<file path="src/rtl/fetch_ctrl.sv">
// Instruction fetch controller: a single-entry fetch/issue loop with branch/jump
// redirect, a deferred redirect for in-flight fetches, and an interrupt vector.
module fetch_ctrl #(
   parameter logic [15:0] RESET_PC = 16'h0000,
   parameter logic [15:0] IRQ_VEC  = 16'h0004
) (
   input  logic        clk,
   input  logic        rst,
   input  logic        stall,
   input  logic        br_taken,
   input  logic [15:0] br_target,
   input  logic        jmp_valid,
   input  logic [15:0] jmp_target,
   input  logic        irq,
   input  logic        irq_en,
   output logic        imem_req,
   output logic [15:0] imem_addr,
   input  logic        imem_ack,
   input  logic [15:0] imem_rdata,
   output logic        instr_valid,
   output logic [15:0] instr,
   output logic [15:0] instr_pc,
   output logic [15:0] epc,
   output logic        irq_ack
);

   typedef enum logic {FETCH = 1'b0, ISSUE = 1'b1} state_t;

   state_t      state;
   logic [15:0] pc;
   logic        redir_pend;
   logic [15:0] redir_pc;

   logic        redirect;
   logic [15:0] target;
   logic        irq_take;

   // Jump wins when both redirect sources fire in the same cycle.
   assign redirect = jmp_valid | br_taken;
   assign target   = jmp_valid ? jmp_target : br_target;
   assign irq_take = (state == ISSUE) & irq & irq_en & ~redirect & ~stall;

   assign imem_req    = ~rst & (state == FETCH);
   assign imem_addr   = pc;
   assign instr_valid = ~rst & (state == ISSUE) & ~redirect & ~irq_take;
   assign irq_ack     = ~rst & irq_take;

   always_ff @(posedge clk) begin
      if (rst) begin
         state      <= FETCH;
         pc         <= RESET_PC;
         redir_pend <= 1'b0;
         redir_pc   <= 16'h0000;
         instr      <= 16'h0000;
         instr_pc   <= 16'h0000;
         epc        <= 16'h0000;
      end else begin
         case (state)
            FETCH: begin
               if (imem_ack) begin
                  // Data returned for a stale address is dropped and the
                  // fetch restarts at the newest redirect target.
                  if (redirect) begin
                     pc         <= target;
                     redir_pend <= 1'b0;
                  end else if (redir_pend) begin
                     pc         <= redir_pc;
                     redir_pend <= 1'b0;
                  end else begin
                     instr    <= imem_rdata;
                     instr_pc <= pc;
                     state    <= ISSUE;
                  end
               end else if (redirect) begin
                  // Address must stay stable until ack; remember the target.
                  redir_pc   <= target;
                  redir_pend <= 1'b1;
               end
            end
            ISSUE: begin
               if (redirect) begin
                  pc    <= target;
                  state <= FETCH;
               end else if (irq_take) begin
                  epc   <= instr_pc;
                  pc    <= IRQ_VEC;
                  state <= FETCH;
               end else if (!stall) begin
                  pc    <= instr_pc + 16'h0001;
                  state <= FETCH;
               end
            end
            default: state <= FETCH;
         endcase
      end
   end

endmodule

</file>
<file path="config.mk">
export PLATFORM = ihp-sg13g2
export DESIGN_NAME = fetch_ctrl
export DESIGN_NICKNAME = d
export VERILOG_FILES = /design/src/rtl/fetch_ctrl.sv
export SDC_FILE = /design/constraint.sdc
export NUM_CORES = 1
export LEC_CHECK = 0
export ABC_AREA = 1
export BUFFER_PORTS_ARGS = -buffer_cell sg13g2_buf_2
export CAP_MARGIN = 30
export CORE_ASPECT_RATIO = 0.75
export CORE_UTILIZATION = 30
export DETAILED_ROUTE_END_ITERATION = 10
export SLEW_MARGIN = 15
export SYNTH_ARGS = -nofsm -noshare
export SYNTH_HDL_FRONTEND = slang
export SYNTH_SLANG_ARGS = --single-unit
</file>
<file path="constraint.sdc">
create_clock -name clk -period 3.56 [get_ports clk]
set_input_delay 0.356 -clock clk [delete_from_list [all_inputs] [get_ports clk]]
set_output_delay 0.356 -clock clk [all_outputs]
set_load 0.1 [all_outputs]
</file>
==> run metrics, run 1 <==
Final Max Slew Viols=0; PnR worst setup slack=1760 ps; IO Pins=123; IO buf count=122; peak supply drop=2350 µV; # diodes=0; first-pass GRT wire length=24.7 mm; WL final=16.2 mm; Crit path required time=3200 ps; Worst setup EP type=primary output; Total GRT Usage=5.99%; global routing usage on Metal3=11.2%; Hold Path End=instr[15]$_SDFFE_PP0P_; Final Hold Fails=0; setup repair bufs after CTS=0; initial DRC count=180; worst hold start=imem_rdata[15]; maximum clock rate=0.555 GHz; Metal4 Usage GRT=0%; cell count after synthesis=464; DR WL Metal4=186 µm; post-synthesis simple-gate area fraction=8.89%; Sink Count=82; grt Metal2 use=12.9%; Setup WS pre-CTS=1520 ps; FF+latch count, synth=82; Core Area=23800 µm²; cts hold-fix bufs=0; max-fanout violation count=1; Layout fillers=1517; DIE AREA=36600 µm²; die extent in x=215 µm; hold path cells=3; most crowded layer after global routing=Metal2; largest net degree at the start of global routing=17; Reg area=4020 µm²; Synth top area share=55.0%; final setup violation count=0; Worst-Margin Slew=260 ps; worst skew pair latency=290 ps; vias in the first global route=3799; ys flop type=dfrbpq_1; HPWL after detailed placement=13.3 mm; XOR/XNOR share of the synthesized area=0.199%; failing checks=fanout limit; Core Util, Final=41.6%; Num CTS Buffers=17; CTS max path bufs=2; DR WL Metal3=8.33 mm; CP Class=input pin to primary output; warnings from Yosys=1; Yosys cell types=23; Slew headroom=89.6%; tap cells=0; post-route ant nets=0; Hold Crit Class=input pin to flop; Synth area leader=dfrbpq_1; critical path fanouts, max=8; CTS tree=done; RSZ-0062 raised after global routing=no; worst hold margin=271 ps; Multi-input gate area=2570 µm²; top cells by area, synth=dfrbpq_1, a21oi_1, o21ai_1; post-synthesis mux area share=2.48%; clock period minus final worst setup slack=1800 ps; worst reg2reg endpoint=imem_addr[14]$_SDFFE_PP0P_; Via Count=3582; initial core utilization=30.7%; main combinational cell family by area after synthesis=compound AO/OA/AOI/OAI gates; initial antenna violation count=0; Synth Cell Area=7300 µm²; final setup TNS=0 ps; drt via density=5.06; clock slew at reported path FFs=30 ps; status=finished, violations left; Non-Filler Instances=708; Remaining Overflow, GRT=0; CP Launch Type=input pin; share of cells above drive strength 1=20.9%; worst path arrival time=1450 ps; R2R cell count=10; FF-to-FF Start=instr_pc[0]$_SDFFE_PP0P_; PwrDens=263 nW/µm²; Leak Pwr=914 nW; Tcrit/Tclk final=50.6%; DR DRC count=0; DIE HEIGHT=170 µm; placement row count=35; Max H-tree Level=4; Avg WL per Cell=22.9 µm; Clock Skew=5.11 ps; Final Wtd Congestion=0.550; max-cap violations=0; nets=752; Mapped Avg Cell Area=15.7 µm²; register area share after synthesis=55.0%; first drt pass iteration count=4; WL Metal2=7.73 mm; most numerous cell in the Yosys netlist=a21oi_1; most frequent cells after synthesis=a21oi_1, dfrbpq_1, inv_1; Syn-to-layout area delta=35.2%; Root Buffer=buf_8; r2r setup slk=1840 ps; post-CTS sizing=0; Inst Count DP=677; Compound-Gate Fraction of Synth Area=23.7%
-- metal layers --
metal | part of all wire (%) | up-vias
Metal1 | - | 2013
Metal2 | 48 | 1530
Metal3 | 51 | 39
Metal4 | 1.1 | 0
Metal5 | 0 | -
-- stage by stage --
stage	power (mW)	cell area (µm²)
after detailed placement	1.62	9040
after CTS	2.62	9870
after global routing	2.69	9870
final	2.60	9870
after floorplan	1.54	7890
after global placement	1.62	9040
-- state kept, by name (all words and copies together) (netlist names) --
| signal | cells |
|---|---|
| redir_pend | 1 |
| epc | 16 |
| imem_addr | 16 |
| instr_pc | 16 |
| state | 1 |
| redir_pc | 16 |
| instr | 16 |
-- worst max path at each step --
stage | startpoint | endpoint | slack (ps) | depth (start not counted)
6_report | jmp_valid | irq_ack | 1760 | 7
5_1_grt | jmp_valid | irq_ack | 1600 | 7
4_1_cts | jmp_valid | irq_ack | 1760 | 7
3_5_place_dp | jmp_valid | instr[8]$_SDFFE_PP0P_ | 1520 | 13
3_3_place_gp | jmp_valid | instr[8]$_SDFFE_PP0P_ | 1590 | 13
2_1_floorplan | jmp_valid | irq_ack | 1560 | 7
-- logic make-up after synthesis --
kind of cell / count (synthesis)
muxes: 10
DFF: 82
AOI/OAI and AO/OA: 181
other: 1
xor gates and xnor gates: 1
buffers and inverters: 114
and+or+nand+nor: 75
-- cell usage in the layout (no fill, tap or decap) --
master	instances
a21oi_1	84
a221oi_1	15
a22oi_1	2
and2_1	2
buf_1	41
buf_16	16
buf_2	122
buf_8	1
dfrbpq_1	82
inv_1	95
inv_2	2
mux2_1	10
nand2_1	21
nand2_2	2
nand2b_1	8
nand3_1	17
nand4_1	2
nor2_1	17
nor2_2	1
nor3_1	1
nor3_2	4
o21ai_1	80
tiehi	82
xnor2_1	1
-- critical path, stage by stage --
cell,delay (ps)
buf_2,90
nor2_1,180
inv_2,90
nor2_1,100
nand2_1,230
nor2_1,140
buf_2,250
-- area by class of cell --
class	instances	share of cell area, %
inverter	83	4.61
timing repair buffer	163	14.2
tie	82	6.03
sequential	82	40.7
clock buffer	17	7.59
multi-input combinational	267	26.1
clock inverter	14	0.772
-- power by group --
| group | internal, mW | switching [mW] |
|---|---|---|
| combinational | 0.0701 | 0.211 |
| clock | 0.683 | 0.304 |
| sequential | 1.31 | 0.0221 |
No activity file was read; power rests on OpenSTA's default activity.
==> run 2, diff against run 1 <==
==> constraint.sdc (replaced) <==
create_clock -name clk -period 1.6 [get_ports clk]
set_input_delay 0.16 -clock clk [delete_from_list [all_inputs] [get_ports clk]]
set_output_delay 0.16 -clock clk [all_outputs]
set_load 0.1 [all_outputs]
==> run metrics, run 2 (synthesis gave the netlist of run 1 again) <==
Placed Area=9260 µm² (was 9040 µm²); worst path arrival time=1630 ps (was 1450 ps); HPWL after detailed placement=14.2 mm (was 13.3 mm); Syn-to-layout area delta=38.2% (was 35.2%); Non-Filler Instances=725 (was 708); CTS max path bufs=2 (unchanged); Final Hold Fails=0 (unchanged); Final Cell Area=10100 µm² (was 9870 µm²); clock slew at reported path FFs=30 ps (about the same); Final Wtd Congestion=0.550 (about the same); Max H-tree Level=4 (unchanged); Flop pwr share=51.1% (was 51.2%); RSZ-0062 raised after global routing=no (unchanged); drt via density=5.00 (was 5.06); Clock Skew=2.65 ps (was 5.11 ps); crit-path max cell delay=210 ps (was 250 ps); switching pwr=1.20 mW (was 537 µW); Total GRT Usage=6.18% (was 5.99%); Via Count=3624 (was 3582); P_int=4.60 mW (was 2.06 mW); CP Class=flop to flop (was input pin to primary output); grt Metal2 use=13.0% (was 12.9%); max-fanout violation count=1 (unchanged); first-pass GRT wire length=25.3 mm (was 24.7 mm); IO Pins=123 (unchanged); post-route ant nets=0 (unchanged); Final Max Slew Viols=0 (unchanged); status=finished, violations left (unchanged); Leak Pwr=900 nW (was 914 nW); worst hold margin=71.8 ps (was 271 ps); worst path cell trace=nand2_2 > nor3_2 > nand4_1 > nor3_2 > nand4_1 > nor3_2 > inv_1 > nand2_1 > nand3_1 > a21oi_1 (was buf_2 > nor2_1 > inv_2 > nor2_1 > nand2_1 > nor2_1 > buf_2); cts hold-fix bufs=0 (unchanged); Sink Count=82 (unchanged); failing checks=fanout limit (unchanged); max-cap violations=0 (unchanged); IO buf count=122 (unchanged); clock period minus final worst setup slack=1470 ps; final setup TNS=0 ps (unchanged); CTS tree=done (unchanged); Slew headroom=88.8% (was 89.6%); combinational group share of total power=11.0% (was 10.8%); setup repair bufs after CTS=0 (unchanged); Worst-Margin Slew=280 ps (was 260 ps); DR DRC count=0 (unchanged); Core Area=23800 µm² (unchanged); placement row count=35 (unchanged); final setup violation count=0 (unchanged); DIE HEIGHT=170 µm (unchanged); most crowded layer after global routing=Metal2 (unchanged); WP buf/inv=1 (was 3); Root Buffer=buf_8 (unchanged); initial DRC count=155 (was 180); initial core utilization=30.7% (unchanged); initial antenna violation count=0 (unchanged); first drt pass iteration count=4 (unchanged); Reg area=4030 µm² (was 4020 µm²); WL final=17.1 mm (was 16.2 mm); most frequent cells in the layout=buf_2, inv_1, a21oi_1 (unchanged); critical path fanouts, max=4 (was 8); peak supply drop=4330 µV (was 2350 µV); largest net degree at the start of global routing=17 (unchanged); Crit path required time=1760 ps (was 3200 ps); share of cells above drive strength 1=22.1% (was 20.9%); post-CTS sizing=0 (unchanged); maximum clock rate=0.680 GHz; Worst setup EP type=flop (was primary output); Multi-input gate area=2580 µm² (was 2570 µm²); global routing usage on Metal3=11.7% (was 11.2%); worst skew pair latency=290 ps (about the same); tap cells=0 (unchanged); die extent in x=215 µm (unchanged); Metal4 Usage GRT=0% (unchanged); CP most frequent cell=nor3_2 (was nor2_1); DIE AREA=36600 µm² (unchanged); nets=769 (was 752); CP Launch Type=flop (was input pin); Sw Share=20.7% (about the same); Top Family by Delay on Critical Path=simple AND/OR/NAND/NOR gates (unchanged); Tcrit/Tclk final=92.0%; # diodes=0 (unchanged); Hold Crit Class=input pin to flop (unchanged); Avg WL per Cell=23.5 µm (was 22.9 µm); PwrDens=574 nW/µm² (was 263 nW/µm²); commonest non-fill, non-tap cell in the layout=buf_2 (unchanged); Num CTS Buffers=17 (unchanged); slowest CP cell=nand4_1 (was buf_2); Layout fillers=1526 (was 1517); vias in the first global route=3897 (was 3799); Remaining Overflow, GRT=0 (unchanged); Inst Count DP=693 (was 677); clock network power share=37.9% (was 38.0%)
==> run 2: final timing paths <==
kind	from	endpoint	slack (ps)	cells after the start
max	instr_pc[1]$_SDFFE_PP0P_	imem_addr[14]$_SDFFE_PP0P_	130	10
max reg2reg	instr_pc[1]$_SDFFE_PP0P_	imem_addr[14]$_SDFFE_PP0P_	130	10
min reg2reg	instr[14]$_SDFFE_PP0P_	instr[14]$_SDFFE_PP0P_	280	2
min	imem_rdata[7]	instr[7]$_SDFFE_PP0P_	70	3
==> run 2: worst min-delay path, cell delays in order <==
cell and delay [ps]:
buf_2 60, o21ai_1 80, a21oi_1 30
==> run 2: routing by layer <==
metal   wire length, µm  vias up  part of all wire, %
Metal3             8580       21                   50
Metal1                -     2058                    -
Metal2             8360     1545                   49
Metal5                0        -                    0
Metal4              115        0                 0.67
==> run 2: power by group through the flow <==
stage          logic (mW)  clock network (mW)  registers (mW)
6_report            0.639                2.20            2.96
5_1_grt             0.692                2.32            2.97
4_1_cts             0.644                2.23            2.96
3_5_place_dp        0.642                   0            2.99
3_3_place_gp        0.636                   0            2.98
2_1_floorplan       0.207                   0            3.22
==> run 2: per-stage QoR <==
step	total power, mW	setup WS [ps]	utilization (%)
after floorplan	3.43	-5.84	-
after global placement	3.62	198	39.0
after detailed placement	3.63	112	39.0
after CTS	5.84	95.8	42.5
after global routing	5.98	11.8	42.5
final	5.80	128	42.5
==> run 2: cell type report <==
| type | instances | area share (%) |
|---|---|---|
| clock inverter | 14 | 0.755 |
| clock buffer | 17 | 7.42 |
| timing repair buffer | 180 | 16.0 |
| inverter | 83 | 4.51 |
| multi-input combinational | 267 | 25.5 |
| sequential | 82 | 39.9 |
| tie | 82 | 5.90 |
==> run 3, diff against run 2 <==
--- a/config.mk
+++ b/config.mk
@@ -11,7 +11,6 @@
 export CORE_ASPECT_RATIO = 0.75
 export CORE_UTILIZATION = 30
 export DETAILED_ROUTE_END_ITERATION = 10
-export SLEW_MARGIN = 15
 export SYNTH_ARGS = -nofsm -noshare
 export SYNTH_HDL_FRONTEND = slang
 export SYNTH_SLANG_ARGS = --single-unit
==> constraint.sdc (replaced) <==
create_clock -name clk -period 1.6 [get_ports clk]
set_input_delay 0.32 -clock clk [delete_from_list [all_inputs] [get_ports clk]]
set_output_delay 0.32 -clock clk [all_outputs]
set_load 0.1 [all_outputs]
==> run metrics, run 3 (synthesis gave the netlist of run 1 again) <==
Sink Count=82 (unchanged); Layout fillers=1487 (was 1526); RSZ-0062 raised after global routing=yes (was no); Syn-to-layout area delta=39.0% (was 38.2%); Max H-tree Level=4 (unchanged); Inst Count DP=693 (unchanged); Clock Skew=5.44 ps (was 2.65 ps); clock slew at reported path FFs=30 ps (about the same); CTS tree=done (unchanged); Worst-Margin Slew=259 ps (was 280 ps); CP most frequent cell=nor3_2 (unchanged); Worst setup EP type=flop (unchanged); vias in the first global route=3965 (was 3897); DIE HEIGHT=170 µm (unchanged); Total GRT Usage=6.33% (was 6.18%); WL Metal2=8.23 mm (was 8.36 mm); tap cells=0 (unchanged); status=finished, violations left (unchanged); max-cap violations=0 (unchanged); DR WL Metal3=8.77 mm (was 8.58 mm); Core Util, Final=42.7% (was 42.5%); Via Count=3686 (was 3624); Num CTS Buffers=17 (unchanged); slowest CP cell=dfrbpq_2 (was nand4_1); HPWL after detailed placement=14.0 mm (was 14.2 mm); CP Launch Type=flop (unchanged); clock period minus final worst setup slack=1500 ps (was 1470 ps); maximum clock rate=0.668 GHz (was 0.680 GHz); post-route ant nets=0 (unchanged); drt via density=5.04 (was 5.00); Avg WL per Cell=23.4 µm (was 23.5 µm); first drt pass iteration count=4 (unchanged); max-fanout violation count=1 (unchanged); DIE AREA=36600 µm² (unchanged); Slew headroom=89.7% (was 88.8%); # diodes=0 (unchanged); IO buf count=122 (unchanged); Core Area=23800 µm² (unchanged); Leak Pwr=904 nW (was 900 nW); die extent in x=215 µm (unchanged); DR WL Metal4=131 µm (was 115 µm); placement row count=35 (unchanged); largest net degree at the start of global routing=17 (unchanged); IO Pins=123 (unchanged); commonest non-fill, non-tap cell in the layout=buf_2 (unchanged); initial DRC count=188 (was 155); critical path fanouts, max=4 (unchanged); Non-Filler Instances=731 (was 725); Root Buffer=buf_8 (unchanged); Hold Crit Class=input pin to flop (unchanged); Max Used Layer=Metal4 (unchanged); final setup TNS=0 ps (unchanged); first-pass GRT wire length=26.0 mm (was 25.3 mm); most frequent cells in the layout=buf_2, inv_1, a21oi_1 (unchanged); CTS max path bufs=2 (unchanged); worst skew pair latency=300 ps (was 290 ps); worst hold margin=229 ps (was 71.8 ps); final setup violation count=0 (unchanged); initial core utilization=30.7% (unchanged); Tcrit/Tclk final=93.6% (was 92.0%); PwrDens=573 nW/µm² (was 574 nW/µm²); CP Class=flop to flop (unchanged); peak supply drop=14600 µV (was 4330 µV); crit-path max cell delay=190 ps (was 210 ps); Final Hold Fails=0 (unchanged); DR DRC count=0 (unchanged); share of cells above drive strength 1=22.7% (was 22.1%); Final Max Slew Viols=0 (unchanged); Crit path required time=1770 ps (was 1760 ps); worst path cell trace=nand2_2 > nor3_2 > nand4_1 > nor3_2 > nand4_1 > nor3_2 > nand2_2 > nand2_1 > nand3_1 > a21oi_1 (was nand2_2 > nor3_2 > nand4_1 > nor3_2 > nand4_1 > nor3_2 > inv_1 > nand2_1 > nand3_1 > a21oi_1); Final Wtd Congestion=0.550 (about the same); Remaining Overflow, GRT=0 (unchanged); nets=775 (was 769); initial antenna violation count=0 (unchanged); worst path arrival time=1660 ps (was 1630 ps); WL final=17.1 mm (about the same); failing checks=fanout limit (unchanged)
## run 3: cell count changes in the layout (fill, tap and decap cells not counted)
cell      previous run  this run
and2_1               2         1
and2_2               0         1
buf_1               53        57
buf_2              124       126
dfrbpq_1            76        75
dfrbpq_2             6         7
inv_1               95        93
inv_2                2         4
## run 3: final timing paths
check | slack, ps | depth (start not counted) | end | startpoint
worst max-delay path | 100 | 10 | imem_addr[15]$_SDFFE_PP0P_ | instr_pc[1]$_SDFFE_PP0P_
worst min-delay path | 230 | 3 | instr[13]$_SDFFE_PP0P_ | imem_rdata[13]
worst max register to register | 100 | 10 | imem_addr[15]$_SDFFE_PP0P_ | instr_pc[1]$_SDFFE_PP0P_
worst min register to register | 280 | 2 | epc[10]$_SDFFE_PP0P_ | epc[10]$_SDFFE_PP0P_
## run 3: final cells by class
| cell class | instances | area [µm²] | share of cell area, % |
|---|---|---|---|
| Sequential cell | 82 | 4030 | 39.7 |
| Multi-Input combinational cell | 267 | 2580 | 25.4 |
| Timing Repair Buffer | 186 | 1660 | 16.4 |
| Clock buffer | 17 | 749 | 7.38 |
| Tie cell | 82 | 595 | 5.86 |
| Inverter | 83 | 459 | 4.52 |
| Clock inverter | 14 | 76.2 | 0.751 |
## run 3: through the flow
stage | power, mW | cell area (µm²) | worst slack, ps
after floorplan | 3.43 | 7910 | -15.4
after global placement | 3.62 | 9270 | 122
after detailed placement | 3.63 | 9270 | 135
after CTS | 5.85 | 10100 | 118
after global routing | 6.01 | 10100 | -10.5
final | 5.81 | 10100 | 103
## run 3: layer usage
| layer | track usage (%) | vias to the layer above |
|---|---|---|
| Metal2 | 13.3 | 1599 |
| Metal1 | - | 2058 |
| Metal3 | 12.0 | 29 |
| Metal4 | 0.0603 | 0 |
| Metal5 | 0 | - |
## run 3: what timing repair did
item | 4_1_cts | 5_1_grt
setup buffers | 0 | 7
hold buffers | 0 | 0
resized for setup | 0 | 2
endpoints found under the setup margin | 0 | 3
## run 3: power breakdown
group | internal, mW | switching, mW
combinational | 0.164 | 0.475
sequential | 2.91 | 0.0527
clock | 1.52 | 0.686
## run 3: worst max-delay path, delay by kind of cell (launching register included)
family,cells,cell delay (ps)
AOI/OAI and AO/OA,1,80
DFF,1,190
and+or+nand+nor,9,1090
